--- src/rtl/scan_pkg.sv ---
// Shared types and helpers for the decoder scan sequencer.
// The sequencer walks the four 2-to-4 decoder lines and skips masked ones.
package scan_pkg;

  localparam int NUM_LINES = 4;
  localparam int SEL_W     = 2;

  typedef enum logic [1:0] {
    IDLE   = 2'b00,
    FREE   = 2'b01,
    SINGLE = 2'b10
  } state_t;

  // The search runs from the farthest candidate down to the nearest.
  // The closest enabled line overwrites the result last, so it wins.
  // When only the current line is enabled, the search wraps back onto it.
  function automatic logic [SEL_W-1:0] next_index(
    input logic [SEL_W-1:0]     idx,
    input logic [NUM_LINES-1:0] mask
  );
    logic [SEL_W-1:0] cand;
    next_index = idx;
    for (int k = NUM_LINES; k >= 1; k--) begin
      cand = idx + SEL_W'(k);
      if (mask[cand]) next_index = cand;
    end
  endfunction

endpackage

--- src/rtl/step_sync.sv ---
// Two-flop synchronizer for the external step input.
// A registered rising-edge detector follows it and emits a one-cycle step_pulse.
module step_sync (
  input  logic clk,
  input  logic rst_n,
  input  logic step,
  output logic step_pulse
);

  logic meta;
  logic sync;
  logic sync_d;

  always_ff @(posedge clk or negedge rst_n) begin
    if (!rst_n) begin
      meta       <= 1'b0;
      sync       <= 1'b0;
      sync_d     <= 1'b0;
      step_pulse <= 1'b0;
    end else begin
      meta       <= step;
      sync       <= meta;
      sync_d     <= sync;
      step_pulse <= sync & ~sync_d;
    end
  end

endmodule

--- src/rtl/scan_sequencer.sv ---
// Generates the {a, b} select for a 2-to-4 decoder, stepping through enabled lines.
// It advances either from a free-running prescaler or from synchronized step pulses.
module scan_sequencer
  import scan_pkg::*;
#(
  parameter int TICK_DIV = 4,
  parameter int DIV_W    = 17
) (
  input  logic                 clk,
  input  logic                 rst_n,
  input  logic                 en,
  input  logic                 mode,
  input  logic                 step,
  input  logic [NUM_LINES-1:0] enable_mask,
  output logic                 a,
  output logic                 b,
  output logic                 sel_valid,
  output logic                 tick,
  output logic                 wrap
);

  localparam logic [DIV_W-1:0] TERMINAL = DIV_W'(TICK_DIV - 1);

  state_t           state;
  state_t           nxt_state;
  logic [DIV_W-1:0] presc;
  logic [SEL_W-1:0] idx;
  logic [SEL_W-1:0] sel;
  logic [SEL_W-1:0] cand_idx;
  logic [SEL_W-1:0] idx_next;
  logic             step_pulse;
  logic             state_change;
  logic             terminal;
  logic             adv_req;
  logic             advance;

  step_sync u_step_sync (
    .clk        (clk),
    .rst_n      (rst_n),
    .step       (step),
    .step_pulse (step_pulse)
  );

  always_comb begin
    nxt_state = IDLE;
    if (en) nxt_state = mode ? SINGLE : FREE;
  end

  assign state_change = (nxt_state != state);
  assign terminal     = (presc == TERMINAL);

  // A cycle that changes state never advances, even on a coinciding request.
  always_comb begin
    adv_req = 1'b0;
    if (!state_change) begin
      case (state)
        FREE:    adv_req = terminal;
        SINGLE:  adv_req = step_pulse;
        default: adv_req = 1'b0;
      endcase
    end
  end

  assign advance  = adv_req && (enable_mask != '0);
  assign cand_idx = next_index(idx, enable_mask);
  assign idx_next = advance ? cand_idx : idx;

  always_ff @(posedge clk or negedge rst_n) begin
    if (!rst_n) begin
      state     <= IDLE;
      presc     <= '0;
      idx       <= '0;
      sel       <= '0;
      sel_valid <= 1'b0;
      tick      <= 1'b0;
      wrap      <= 1'b0;
    end else begin
      state <= nxt_state;
      if (state_change || state != FREE || terminal)
        presc <= '0;
      else
        presc <= presc + DIV_W'(1);
      idx       <= idx_next;
      // With every line masked, the decoder gets line 0 with sel_valid low.
      sel       <= (enable_mask == '0) ? '0 : idx_next;
      sel_valid <= enable_mask[idx_next];
      tick      <= advance;
      wrap      <= advance && (cand_idx <= idx);
    end
  end

  assign a = sel[1];
  assign b = sel[0];

endmodule

--- config.mk ---
export PLATFORM = asap7
export DESIGN_NAME = scan_sequencer
export DESIGN_NICKNAME = d
export VERILOG_FILES = /design/src/rtl/scan_pkg.sv /design/src/rtl/step_sync.sv /design/src/rtl/scan_sequencer.sv
export SDC_FILE = /design/constraint.sdc
export NUM_CORES = 1
export LEC_CHECK = 0
export ABC_AREA = 1
export BUFFER_PORTS_ARGS = -buffer_cell BUFx2_ASAP7_75t_R
export CAP_MARGIN = 20
export CORE_ASPECT_RATIO = 1.1
export CORE_MARGIN = 1
export CORE_UTILIZATION = 60
export CORNER = TC
export CTS_BUF_LIST = BUFx8_ASAP7_75t_R BUFx16f_ASAP7_75t_R
export DETAILED_ROUTE_END_ITERATION = 10
export GPL_TIMING_DRIVEN = 1
export PLACE_DENSITY = 0.78
export SETUP_SLACK_MARGIN = 2.0
export SKIP_CTS_REPAIR_TIMING = 1
export SLEW_MARGIN = 20
export SYNTH_ARGS = -nofsm -noshare
export SYNTH_HDL_FRONTEND = slang
export SYNTH_SLANG_ARGS = --single-unit
--- constraint.sdc ---
# times in ps, capacitances in fF
create_clock -name clk -period 895 [get_ports clk]
set_input_delay 44.75 -clock clk [delete_from_list [all_inputs] [get_ports clk]]
set_output_delay 44.75 -clock clk [all_outputs]
set_load 2 [all_outputs]
# Yosys cells after proc, flatten, opt, wreduce, memory -nomap -nowiden
# Cells that the tools add are included.
word_totals:
  reg_bits: 30
  latchBits: 0
  ramBits: 0
  mem_bits_ro: 0
  input_bits: 9
  output_inout_bits: 5
  wordCells: 51
  mem_count: 0
classes:
  addsub: 4
  mul: 0
  n_div: 0
  magnitude_cmp: 5
  eq_ne: 5
  shift: 0
  n_mux: 18
  bitwise: 2
  reduce_logical: 6
ops:
  columns: ["operator", "count"]
  rows:
  - ["$add A17 B1 Y17 const B", 1]
  - ["$eq A17 B2 Y1 const B", 1]
  - ["$mux W17", 1]
  - ["$mux W2", 7]
  - ["$lt A2 B3 Y1 const B", 4]
  - ["$bmux W1 S2", 4]
  - ["$mux W1", 5]
  - ["$add A2 B2 Y2 const B", 2]
  - ["$logic_not A4 Y1", 1]
  - ["$reduce_bool A4 Y1", 1]
  - ["$add A2 B1 Y2 const B", 1]
  - ["$eq A2 B1 Y1 const B", 1]
  - ["$eq A2 B2 Y1 const B", 1]
  - ["$le A2 B2 Y1", 1]
  - ["$logic_and A1 B1 Y1", 2]
  - ["$logic_or A1 B1 Y1", 2]
  - ["$ne A2 B1 Y1 const B", 1]
  - ["$ne A2 B2 Y1", 1]
  - ["$pmux W1 S2", 1]
  - ["$and A1 B1 Y1", 1]
  - ["$not A1 Y1", 1]

# Depth between registers and ports, before layout
# Gate-level depths: netlist (run 1).
depth:
  word_depth: 9
  ltp_mapped: 11

# Hierarchy
# A second synthesis (run 1) with hierarchy kept.
unflattened:
  cells_unflattened: 210
  hier_area_um2: 28.227
by_module_without_submodules:
  columns: ["mod", "instances", "cells_per_inst", "area_each_um2", "seq_area_each_um2"]
  rows:
  - ["scan_sequencer", 1, 200, 26.317, 9.856]
  - ["step_sync", 1, 10, 1.910, 1.516]

# Least setup slack after synthesis (run 1)
# OpenSTA, ideal clock, no wires.
synth_path:
  kind: "register -> register"
  startpoint: "register presc[0]"
  endpoint: "register presc[11]"
  arrival_ps: 284.4
  required_time_ps: 874.7
  path_slack_ps: 590.4
  path_stages_with_launch: 11
  period_less_slack_ps: 304.6
  path_cell_list: "DFFASRHQNx1 > NOR2x2 > NAND2x1 > NOR2x1 > NAND2x1 > NOR2x1 > AND3x2 > INVx1 > OR2x2 > NAND2x1 > AND3x2"
synth_between:
  elab_chain_len: 3
  word_cells_on_any_way: 4
  cone_classes: "add/sub: 1; eq/ne: 1; mux: 1; reduce/logical: 1"
synth_lines:
  columns: ["element", "line", "text"]
  rows:
  - ["from (decl)", "scan_sequencer.sv:26", "logic [DIV_W-1:0] presc;"]
  - ["from (signal assigned)", "scan_sequencer.sv:82", "presc <= presc + DIV_W'(1);"]
  - ["branches (longest 2 deep; another with $add A17 B1 Y17)", null, null]
  - ["$mux W17 (*)", "scan_sequencer.sv:79", "if (state_change || state != FREE || terminal)"]
# Mark *: on every way between the ends.

# Worst setup path in the final report (run 1)
layout_path:
  startpoint: "register idx[0]"
  endpoint: "register sel_valid"
layout_between:
  elab_chain_len: 9
  word_cells_on_any_way: 15
  cone_classes: "add/sub: 3; mux: 12"
layout_lines:
  columns: ["element", "line", "text"]
  rows:
  - ["from (decl)", "scan_sequencer.sv:27", "logic [SEL_W-1:0] idx;"]
  - ["from (signal assigned)", "scan_sequencer.sv:83", "idx <= idx_next;"]
  - ["$add A2 B2 Y2", "scan_pkg.sv:24", "cand = idx + SEL_W'(k);"]
  - ["$bmux W1 S2", "scan_pkg.sv:25", "if (mask[cand]) next_index = cand;"]
  - ["$mux W1 (implied by the code)", "scan_pkg.sv:25", null]
  - ["$mux W2 (3 in series)", "scan_pkg.sv:25", null]
  - ["$mux W2 (*)", "scan_sequencer.sv:66", "assign idx_next = advance ? cand_idx : idx;"]
  - ["$bmux W1 S2 (*)", "scan_sequencer.sv:86", "sel_valid <= enable_mask[idx_next];"]
  - ["$mux W1 (implied by the code) (*)", "scan_sequencer.sv:86", null]
  - ["to (signal assigned)", "scan_sequencer.sv:86", null]
  - ["to (decl)", "scan_sequencer.sv:17", "output logic sel_valid,"]
# Every way passes the cells marked *; elsewhere a longest branch is shown, timed or not. The select of a mux whose other input is x is not followed.

==> results of run 1 <==
==> synthesized netlist by cell type (2+ instances only) <==
library cell	number
AO21x1	6
INVx1	39
OAI21x1	13
AND2x2	10
AOI21x1	13
NAND3x1	2
AND3x1	16
AND3x2	2
OR2x2	2
DFFASRHQNx1	30
NAND2x1	29
NAND2x2	3
XOR2x2	4
OR3x1	2
NOR2x1	16
==> cell usage in the layout (no fill, tap or decap), types with 3 or more instances in the layout <==
cell type	instances
NAND2x1	29
BUFx8	6
BUFx2	14
DFFASRHQNx1	30
AOI21x1	13
XOR2x2	4
NAND2x2	3
INVx1	39
OAI21x1	13
TIEHIx1	30
NOR2x1	16
AND3x1	16
AO21x1	6
AND2x2	10
==> registers in the layout (all words and copies together), names as in the netlist <==
signal	cells
idx	2
presc	17
sel	2
sel_valid	1
state	2
tick	1
u_step_sync.meta	1
u_step_sync.step_pulse	1
u_step_sync.sync	1
u_step_sync.sync_d	1
wrap	1
==> worst paths after layout <==
path / startpoint / slack [ps] / cells past startpoint / to
max in group asynchronous: rst_n / 847 / 1 / state[1]
worst min-delay path: step / 16 / 2 / u_step_sync.meta
worst max register to register: idx[0] / 544 / 10 / sel_valid
worst min register to register: u_step_sync.meta / 49 / 1 / u_step_sync.sync
min in group asynchronous: rst_n / 18 / 1 / presc[1]
worst max-delay path: idx[0] / 544 / 10 / sel_valid
==> final cells by class <==
class / instances / area [µm²]
clock inverter: 2 / 0.1458
sequential: 30 / 11.37
inverter: 40 / 1.779
tie: 30 / 1.312
clock buffer: 6 / 1.050
fill: 224 / 11.37
multi-input combinational: 124 / 12.77
tap: 50 / 1.458
timing repair buffer: 14 / 1.021
==> per-stage QoR <==
stage	hold WS, ps	setup slack [ps]
floorplan	23.59	590.4
CTS	-1.116	543.9
finish	16.48	544.2
global placement	48.20	555.6
detailed placement	49.40	542.8
global route	14.74	530.6
==> power groups by stage <==
stage / combinational, mW / sequential, mW / clock (mW)
finish: 0.0580 / 0.0379 / 0.0381
global route: 0.0610 / 0.0383 / 0.0400
CTS: 0.0584 / 0.0379 / 0.0388
detailed placement: 0.0583 / 0.0385 / 0
global placement: 0.0569 / 0.0382 / 0
floorplan: 0.0578 / 0.0338 / 0
==> metal layers <==
metal | vias to the layer above | wire (µm)
M1 | 672 | -
M2 | 891 | 123
M3 | 55 | 213
M4 | 11 | 24
M5 | 0 | 9
M6 | 0 | 0
M7 | - | 0
==> logic make-up (layout without fill, tap and decap cells) <==
kind of cell,Yosys count,after routing,share of synthesized area [%]
buffers and inverters,43,62,8.038
other,1,30,0.1663
xor gates and xnor gates,5,5,3.049
and+or+nand+nor,86,86,31.32
AOI/OAI and AO/OA,33,33,14.19
DFF,30,30,43.24
==> metrics.md, run 1 <==
| Metric | Value |
|---|---|
| CTS tree | done |
| Internal power | 78.04 µW |
| Max Fclk | 2850 MHz |
| Ys async rst share | 100.0% |
| Synth top area share | 43.24% |
| Dominant cell type by area after synthesis | DFFASRHQNx1 |
| Max IR drop VDD | 1.487 mV |
| Critical path's slowest cell | DFFASRHQNx1 |
| Initial Utilization | 62.21% |
| Slew margin rel. | 57.56% |
| Worst Clk Skew | 2.228 ps |
| CP max stage delay | 105 ps |
| First-pass GRT wire length | 652 µm |
| Fin util | 73.10% |
| CP max FO | 12 |
| PwrDens | 4336 mW/mm² |
| Worst skew pair latency | 46 ps |
| Root buffer cell | BUFx8 |
| Detail Placement HPWL | 297.8 µm |
| Setup crit end kind | flip-flop |
| Clock power share | 28.4% |
| Final hold violations | 0 |
| Layout area overhead | 17.52% |
| CP Cell Sequence | INVx1, NAND2x1, AOI21x1, NOR2x1, AOI21x1, XOR2x2, NAND2x1, AOI21x1, OAI21x1, NAND2x2 |
| Dpl cells | 287 |
| CP Launch Type | flip-flop |
| Worst-case clock buffer depth | 2 |
| Final ANT Viol Nets | 0 |
| Total GRT Usage | 6.936% |
| Number of global-route vias before repair | 1625 |
| Nets | 254 |
| Required time of the critical path | 925 ps |
| Fin area | 30.91 µm² |
| H-Tree Depth | 2 |
| Post-synthesis sequential area ratio | 43.24% |
| Warnings, synthesis | 1 |
| Vias per std cell | 5.503 |
| Crit-path most repeated cell | AOI21x1 |
| Final GP Congestion | 0.5359 |
| First DRT Iteration DRCs | 24 |
| Cells after Synth | 198 |
| Port Buffers | 13 |
| Synth Area per Inst | 0.1328 µm² |
| FP Rows | 25 |
| Worst hold-check path type | input port to flip-flop |
| Critical setup path kind | flip-flop to flip-flop |
| Core Footprint | 42.28 µm² |
| Sink Count | 30 |
| Share of layout cells above drive strength 1 | 19.51% |
| Reg clk slew, reported paths | 14 ps |
| Net Sw Power | 55.95 µW |
| Worst path top cell family by delay | flip-flops |
| Arr. time, crit path | 381 ps |
| Setup total negative slack | 0 ps |
| Switching Share | 41.75% |
| Die area | 74.33 µm² |
| Per-cell routed wire length | 1.253 µm |
| WP buf/inv | 1 |
| GR Util M4 | 2.320% |
| RSZ-0062 raised after global routing | no |
| Residual DRC | 0 |
| Total of max-cap violations | 0 |
| Sequential power share | 28.3% |
| Die H | 8.943 µm |
| Synthesized area | 26.30 µm² |
| Leak | 19.70 nW |
| CTS buffer count | 5 |
| Power Total | 134.0 µW |
| Number of diodes | 0 |
| Vias post-DR | 1629 |
| Final Non-Filler Cells | 296 |
| Status | completed |
| Yosys reg bits | 30 |
| GR Util M3 | 16.30% |
| Gr ovfl total | 0 |
| Crit path time final | 350.8 ps |
| M2 Use GR | 12.82% |
| Count of pins over their slew limit | 0 |
| Number of I/O pins | 14 |
| Largest net degree at the start of global routing | 31 |
| Die Width | 8.312 µm |
| Synth top area cells | DFFASRHQNx1 (43%), NAND2x1 (9.6%), INVx1 (6.5%) |
| DRT Pass-1 Iters | 2 |
| Top FF cell, synth | DFFASRHQNx1 |
| Final setup violation count | 0 |
| Layer carrying the most global-route usage | M3 |
| Slew @ Worst Pin | 135.8 ps |
| Total placed instance area | 29.64 µm² |
| Final period util | 39.20% |
| Detailed Route WL | 371 µm |
| Comb pwr share | 43.3% |
| Synth cell types | 26 |
Note: power is estimated with default switching activity, not from simulation.
==> run 2, diff against run 1 <==
--- a/config.mk
+++ b/config.mk
@@ -10,12 +10,12 @@
 export CAP_MARGIN = 20
 export CORE_ASPECT_RATIO = 1.1
 export CORE_MARGIN = 1
-export CORE_UTILIZATION = 60
+export CORE_UTILIZATION = 54
 export CORNER = TC
 export CTS_BUF_LIST = BUFx8_ASAP7_75t_R BUFx16f_ASAP7_75t_R
 export DETAILED_ROUTE_END_ITERATION = 10
 export GPL_TIMING_DRIVEN = 1
-export PLACE_DENSITY = 0.78
+export PLACE_DENSITY = 0.74
 export SETUP_SLACK_MARGIN = 2.0
 export SKIP_CTS_REPAIR_TIMING = 1
 export SLEW_MARGIN = 20
==> constraint.sdc (replaced) <==
# times in ps, capacitances in fF
create_clock -name clk -period 300 [get_ports clk]
set_input_delay 15 -clock clk [delete_from_list [all_inputs] [get_ports clk]]
set_output_delay 15 -clock clk [all_outputs]
set_load 2 [all_outputs]
==> run 2 against run 1 <==
Effect of this change: cell area up 7.7%; critical path depth unchanged; clock-buffer cell count unchanged; non-clock buffer count up 23; combinational power rose to 3.8 times the previous value; first-iteration DRC count down 54%; sequential power rose to 2.6 times the previous value.
==> metrics.md, run 2 (synthesis results as in run 1) <==
| Metric | Value |
|---|---|
| R2R Path Start | idx[0] |
| Detail Placement HPWL | 304.8 µm (+2.4%) |
| CTS tree | done |
| Die area | 80.65 µm² (+8.5%) |
| Register area | 11.37 µm² (unchanged) |
| Final ANT Viol Nets | 0 (unchanged) |
| CP max FO | 11 (-1) |
| Vias post-DR | 1727 (+6.0%) |
| Worst Clk Skew | 2.056 ps (-0.1715 ps) |
| Gr ovfl total | 0 (unchanged) |
| Arr. time, crit path | 322 ps (-59 ps) |
| Layout area overhead | 26.55% |
| Count of pins over their slew limit | 0 (unchanged) |
| FILL cells | 247 (+10%) |
| Max FFs per register | 17 (unchanged) |
| First-pass GRT wire length | 662 µm (+1.5%) |
| CTS buffer count | 5 (unchanged) |
| Worst-case clock buffer depth | 2 (unchanged) |
| Total placed instance area | 31.23 µm² (+5.4%) |
| Vias per std cell | 5.380 (-2.2%) |
| Final period util | 97.72% (+59 points) |
| CP Cell Sequence | BUFx6f, XOR2x2, OAI21x1, NAND2x1, AOI21x1, XOR2x2, NAND2x2, AOI21x1, OAI21x1, NAND2x2 |
| Per-cell routed wire length | 1.209 µm (-3.6%) |
| Worst setup margin | 6.832 ps (-537.3 ps) |
| Launching element of the worst setup path | idx[0] |
| Max IR drop VDD | 3.062 mV (+110%) |
| Detailed Route WL | 388 µm (+4.6%) |
| First DRT Iteration DRCs | 11 (-54%) |
| Worst skew pair latency | 46 ps (about the same) |
| Port Buffers | 13 (unchanged) |
| Fin area | 33.29 µm² (+7.7%) |
| Most flops, register | presc |
| Power Total | 430.2 µW (+220%) |
| Reg clk slew, reported paths | 13 ps (about the same) |
| Die Width | 8.654 µm (+4.1%) |
| Crit path time final | 293.2 ps (-57.67 ps) |
| Max Fclk | 3411 MHz (+20%) |
| Slew margin rel. | 60.89% (+3.3 points) |
| Status | completed |
| Final hold violations | 0 (unchanged) |
| Leak | 23.63 nW (+20%) |
| Sink Count | 30 (unchanged) |
| H-Tree Depth | 2 (unchanged) |
| Critical path's slowest cell | DFFASRHQNx1 |
| Core Footprint | 46.25 µm² (+9.4%) |
| Worst hold-check path type | input port to asynchronous set/reset pin |
| Critical setup path kind | flip-flop to flip-flop |
| Reg2reg setup slack | 7 ps (-537 ps) |
| Crit Reg-Reg Endpoint | sel_valid |
| CP Launch Type | flip-flop |
| Critical Path End | sel_valid |
| Slew @ Worst Pin | 125.2 ps (-10.64 ps) |
| Total of max-cap violations | 0 (unchanged) |
| FP Rows | 26 (+4.0%) |
| Nets | 277 (+9.1%) |
| Commonest non-fill, non-tap cells in the layout | INVx1 (39), DFFASRHQNx1 (30), TIEHIx1 (30) |
| Setup crit end kind | flip-flop |
| DRT Pass-1 Iters | 2 (unchanged) |
| Largest net degree at the start of global routing | 31 (unchanged) |
| Share of layout cells above drive strength 1 | 27.51% (+8.0 points) |
| Area of the multi-input gates | 13.05 µm² (+2.2%) |
| Residual DRC | 0 (unchanged) |
| Total GRT Usage | 6.420% (-0.52 points) |
| Required time of the critical path | 328 ps (-596 ps) |
| Place WS | 2.115 ps (-540.7 ps) |
| Root buffer cell | BUFx8 |
| Final GP Congestion | 0.5348 (-0.21%) |
| Final setup violation count | 0 (unchanged) |
| Number of I/O pins | 14 (unchanged) |
| Number of cells on the worst reg-to-reg path | 10 (unchanged) |
| Hold_ws | 5.250 ps (-11.23 ps) |
| RSZ-0062 raised after global routing | yes |
| Commonest non-fill, non-tap cell in the layout | INVx1 |
| Number of global-route vias before repair | 1615 (-0.62%) |
| Initial Utilization | 56.87% (-5.3 points) |
| CP max stage delay | 59 ps (-46 ps) |
| PwrDens | 12920 mW/mm² (+200%) |
| Die H | 9.319 µm (+4.2%) |
| Number of diodes | 0 (unchanged) |
run 2: cell count changes in the layout (fill, tap and decap cells not counted), moves of 2 or more:
cell	before	now
NAND2x2	3	5
BUFx2	14	18
NAND2x1	29	27
BUFx3	0	17
BUFx6f	0	2
run 2: power by group:
group / leakage [nW] / switching, mW / internal [mW] / total (mW)
Sequential: 4.56 / 0.00602 / 0.0940 / 0.100
Clock: 1.51 / 0.0403 / 0.0690 / 0.109
Combinational: 17.6 / 0.125 / 0.0956 / 0.221
run 2: critical path, delay by kind of cell, from the launching register on:
| kind | cells | cell delay [ps] |
|---|---|---|
| DFF | 1 | 59 |
| buffers and inverters | 1 | 27 |
| xor gates and xnor gates | 2 | 80 |
| AOI/OAI and AO/OA | 4 | 62 |
| and+or+nand+nor | 3 | 46 |
run 2: routing by layer:
metal | vias to the layer above | track usage (%) | wire length (µm)
M2 | 945 | 12.19 | 136
M3 | 52 | 14.30 | 215
M6 | 0 | 0 | 0
M1 | 718 | - | -
M7 | - | 0 | 0
M4 | 12 | 2.163 | 22
M5 | 0 | 2.503 | 14
run 2: metrics by stage:
step / std cells / setup TNS [ps] / util (%)
after global routing: 321 / -1.939 / 71.97
after detailed placement: 302 / 0 / 67.53
after floorplan: 227 / 0 / -
after CTS: 310 / 0 / 70.02
final: 321 / 0 / 71.97
after global placement: 302 / 0 / 67.53
run 2: cell type report:
type	instances	area share (%)
Clock inverter	2	0.3066
Multi-Input combinational cell	124	39.20
Timing Repair Buffer	37	9.286
Tie cell	30	3.942
Clock buffer	6	3.154
Inverter	40	5.388
Tap cell	52	4.555
Sequential cell	30	34.17
run 2: worst min-delay path by stage:
stage,startpoint,end,cells after the start
global route,step,u_step_sync.meta,3
floorplan,rst_n,idx[0],0
finish,rst_n,presc[7],2
CTS,step,u_step_sync.meta,1
global placement,step,u_step_sync.meta,1
detailed placement,step,u_step_sync.meta,1
==> run 3, diff against run 2 <==
--- a/config.mk
+++ b/config.mk
@@ -10,12 +10,13 @@
 export CAP_MARGIN = 20
 export CORE_ASPECT_RATIO = 1.1
 export CORE_MARGIN = 1
-export CORE_UTILIZATION = 54
+export CORE_UTILIZATION = 60
 export CORNER = TC
 export CTS_BUF_LIST = BUFx8_ASAP7_75t_R BUFx16f_ASAP7_75t_R
 export DETAILED_ROUTE_END_ITERATION = 10
 export GPL_TIMING_DRIVEN = 1
-export PLACE_DENSITY = 0.74
+export PLACE_DENSITY = 0.78
+export RECOVER_POWER = 50
 export SETUP_SLACK_MARGIN = 2.0
 export SKIP_CTS_REPAIR_TIMING = 1
 export SLEW_MARGIN = 20
==> constraint.sdc (replaced) <==
# times in ps, capacitances in fF
create_clock -name clk -period 270 [get_ports clk]
set_input_delay 13.5 -clock clk [delete_from_list [all_inputs] [get_ports clk]]
set_output_delay 13.5 -clock clk [all_outputs]
set_load 2 [all_outputs]
==> run 3 against run 2 <==
Effect of this change: the flow now finishes with violations (setup timing); utilization up 14 points; cell area up 9.8%; maximum frequency up 0.68%; non-clock buffer count up 29; global-route usage up 2.0 points; setup slack worse by 28 ps; register-to-register slack worse by 28 ps; combinational power up 28%; wire length up 32%; critical endpoint unchanged; largest power group unchanged.
==> metrics.md, run 3 (synthesis results as in run 1) <==
| Metric | Value |
|---|---|
| Status | finished with violations |
| Failing checks | setup timing |
| Initial Utilization | 62.21% (+5.3 points) |
| Dpl cells | 324 (+7.3%) |
| Number of cells on the worst reg-to-reg path | 10 (unchanged) |
| Die Width | 8.312 µm (-4.0%) |
| Per-cell routed wire length | 1.471 µm (+22%) |
| Max IR drop VDD | 3.735 mV (+22%) |
| Commonest non-fill, non-tap cell in the layout | BUFx3 |
| CP max FO | 11 (unchanged) |
| Core Footprint | 42.28 µm² (-8.6%) |
| Worst-case clock buffer depth | 2 (unchanged) |
| Final ANT Viol Nets | 0 (unchanged) |
| CTS tree | done |
| Final period util | 107.8% (+10 points) |
| Detail Placement HPWL | 359.3 µm (+18%) |
| Slew @ Worst Pin | 132.6 ps (+7.417 ps) |
| Number of diodes | 0 (unchanged) |
| Worst skew pair latency | 47 ps (about the same) |
| Fin util | 86.45% (+14 points) |
| Number of I/O pins | 14 (unchanged) |
| Worst hold-check path type | input port to asynchronous set/reset pin |
| Layout area overhead | 38.97% |
| Fin area | 36.55 µm² (+9.8%) |
| FP Rows | 25 (-3.8%) |
| Leak | 30.38 nW (+29%) |
| RSZ-0062 raised after global routing | yes |
| Die H | 8.943 µm (-4.0%) |
| WP buf/inv | 1 (unchanged) |
| Total of max-cap violations | 0 (unchanged) |
| Nets | 306 (+10%) |
| Largest net degree at the start of global routing | 31 (unchanged) |
| Most flops, register | presc |
| Worst path top cell family by delay | XOR/XNOR gates |
| Root buffer cell | BUFx8 |
| Required time of the critical path | 301 ps (-28 ps) |
| Number of global-route vias before repair | 1871 (+16%) |
| Die area | 74.33 µm² (-7.8%) |
| Crit path time final | 291.2 ps (-1.993 ps) |
| Count of pins over their slew limit | 0 (unchanged) |
| PwrDens | 14330 mW/mm² (+11%) |
| Sink Count | 30 (unchanged) |
| CP Launch Type | flip-flop |
| Worst Clk Skew | 2.252 ps (+0.1952 ps) |
| R2R Path Start | idx[0] |
| CP max stage delay | 60 ps (about the same) |
| WP depth | 10 (unchanged) |
| Port Buffers | 13 (unchanged) |
| DRT Pass-1 Iters | 2 (unchanged) |
| Reg clk slew, reported paths | 14 ps (about the same) |
| Vias post-DR | 1963 (+14%) |
| Gr ovfl total | 0 (unchanged) |
| Crit Reg-Reg Endpoint | sel_valid |
| Max Fclk | 3434 MHz (+0.68%) |
| CTS buffer count | 5 (unchanged) |
| Final hold violations | 0 (unchanged) |
| Arr. time, crit path | 322 ps (about the same) |
| Vias per std cell | 5.641 (+4.8%) |
| Place WS | -24.48 ps (-26.60 ps) |
| Critical setup path kind | flip-flop to flip-flop |
| H-Tree Depth | 2 (unchanged) |
| Critical path's slowest cell | DFFASRHQNx1 |
| Final GP Congestion | 0.5324 (-0.45%) |
| Final Non-Filler Cells | 348 (+8.4%) |
| Commonest non-fill, non-tap cells in the layout | BUFx3 (44), INVx1 (35), DFFASRHQNx1 (30), TIEHIx1 (30), NAND2x1 (26) |
| Residual DRC | 0 (unchanged) |
| Setup crit end kind | flip-flop |
| Final setup violation count | 11 (+11) |
| Worst setup margin | -21.18 ps (-28.01 ps) |
| FILL cells | 177 (-28%) |
| Max FFs per register | 17 (unchanged) |
| Share of layout cells above drive strength 1 | 37.58% (+10 points) |
| CP Cell Sequence | BUFx6f, XOR2x2, OAI21x1, NAND2x1, AOI21x1, XOR2x2, NAND2x2, AOI21x1, OAI21x1, NAND2x2 |
| Reg2reg setup slack | -21 ps (-28 ps) |
| First DRT Iteration DRCs | 39 (+28) |
| Hold_ws | 1.584 ps (-3.667 ps) |
| Slew margin rel. | 58.57% (-2.3 points) |
| Total placed instance area | 33.39 µm² (+6.9%) |
| Total GRT Usage | 8.412% (+2.0 points) |
| First-pass GRT wire length | 788 µm (+19%) |
| Detailed Route WL | 512 µm (+32%) |
==> run 3: cell count changes in the layout (fill, tap and decap cells not counted), sizes merged <==
cell / previous run / this run
BUF: 43 / 72
==> run 3: layout make-up <==
cell class | count | area (µm²) | share of cell area, %
clock buffers | 6 | 1.050 | 2.872
clock inverters | 2 | 0.1458 | 0.3989
inverters | 40 | 1.837 | 5.026
multi-input cells | 124 | 13.52 | 36.98
flip-flops and latches | 30 | 11.37 | 31.11
well taps | 50 | 1.458 | 3.989
tie cells | 30 | 1.312 | 3.590
repair buffers | 66 | 5.861 | 16.04
==> run 3: through the flow <==
stage / TNS (ps) / power (mW)
after CTS: -138.5 / 0.5089
after global routing: -290.4 / 0.5404
after detailed placement: -133.0 / 0.3812
final: -121.6 / 0.5239
after floorplan: -173.5 / 0.3075
after global placement: -51.50 / 0.3748
==> run 3: worst max-delay path by stage <==
stage | start | endpoint | slack, ps
3_3_place_gp | idx[0] | sel_valid | -16
4_1_cts | idx[0] | sel_valid | -24
2_1_floorplan | presc[0] | presc[16] | -28
6_report | idx[0] | sel_valid | -21
5_1_grt | idx[0] | sel_valid | -31
3_5_place_dp | idx[0] | sel_valid | -24
==> run 3: routing by layer <==
| metal | GRT usage (%) | wire length [µm] | up-vias |
|---|---|---|---|
| M7 | 0 | 0 | - |
| M6 | 0 | 0 | 0 |
| M5 | 2.560 | 13 | 0 |
| M4 | 2.490 | 33 | 17 |
| M3 | 20.33 | 302 | 71 |
| M2 | 15.07 | 163 | 1099 |
| M1 | - | - | 776 |
==> run 3: power by group <==
part	total, mW	switching, mW	internal, mW
sequential	0.111	0.00705	0.104
combinational	0.283	0.152	0.131
clock	0.129	0.0512	0.0779
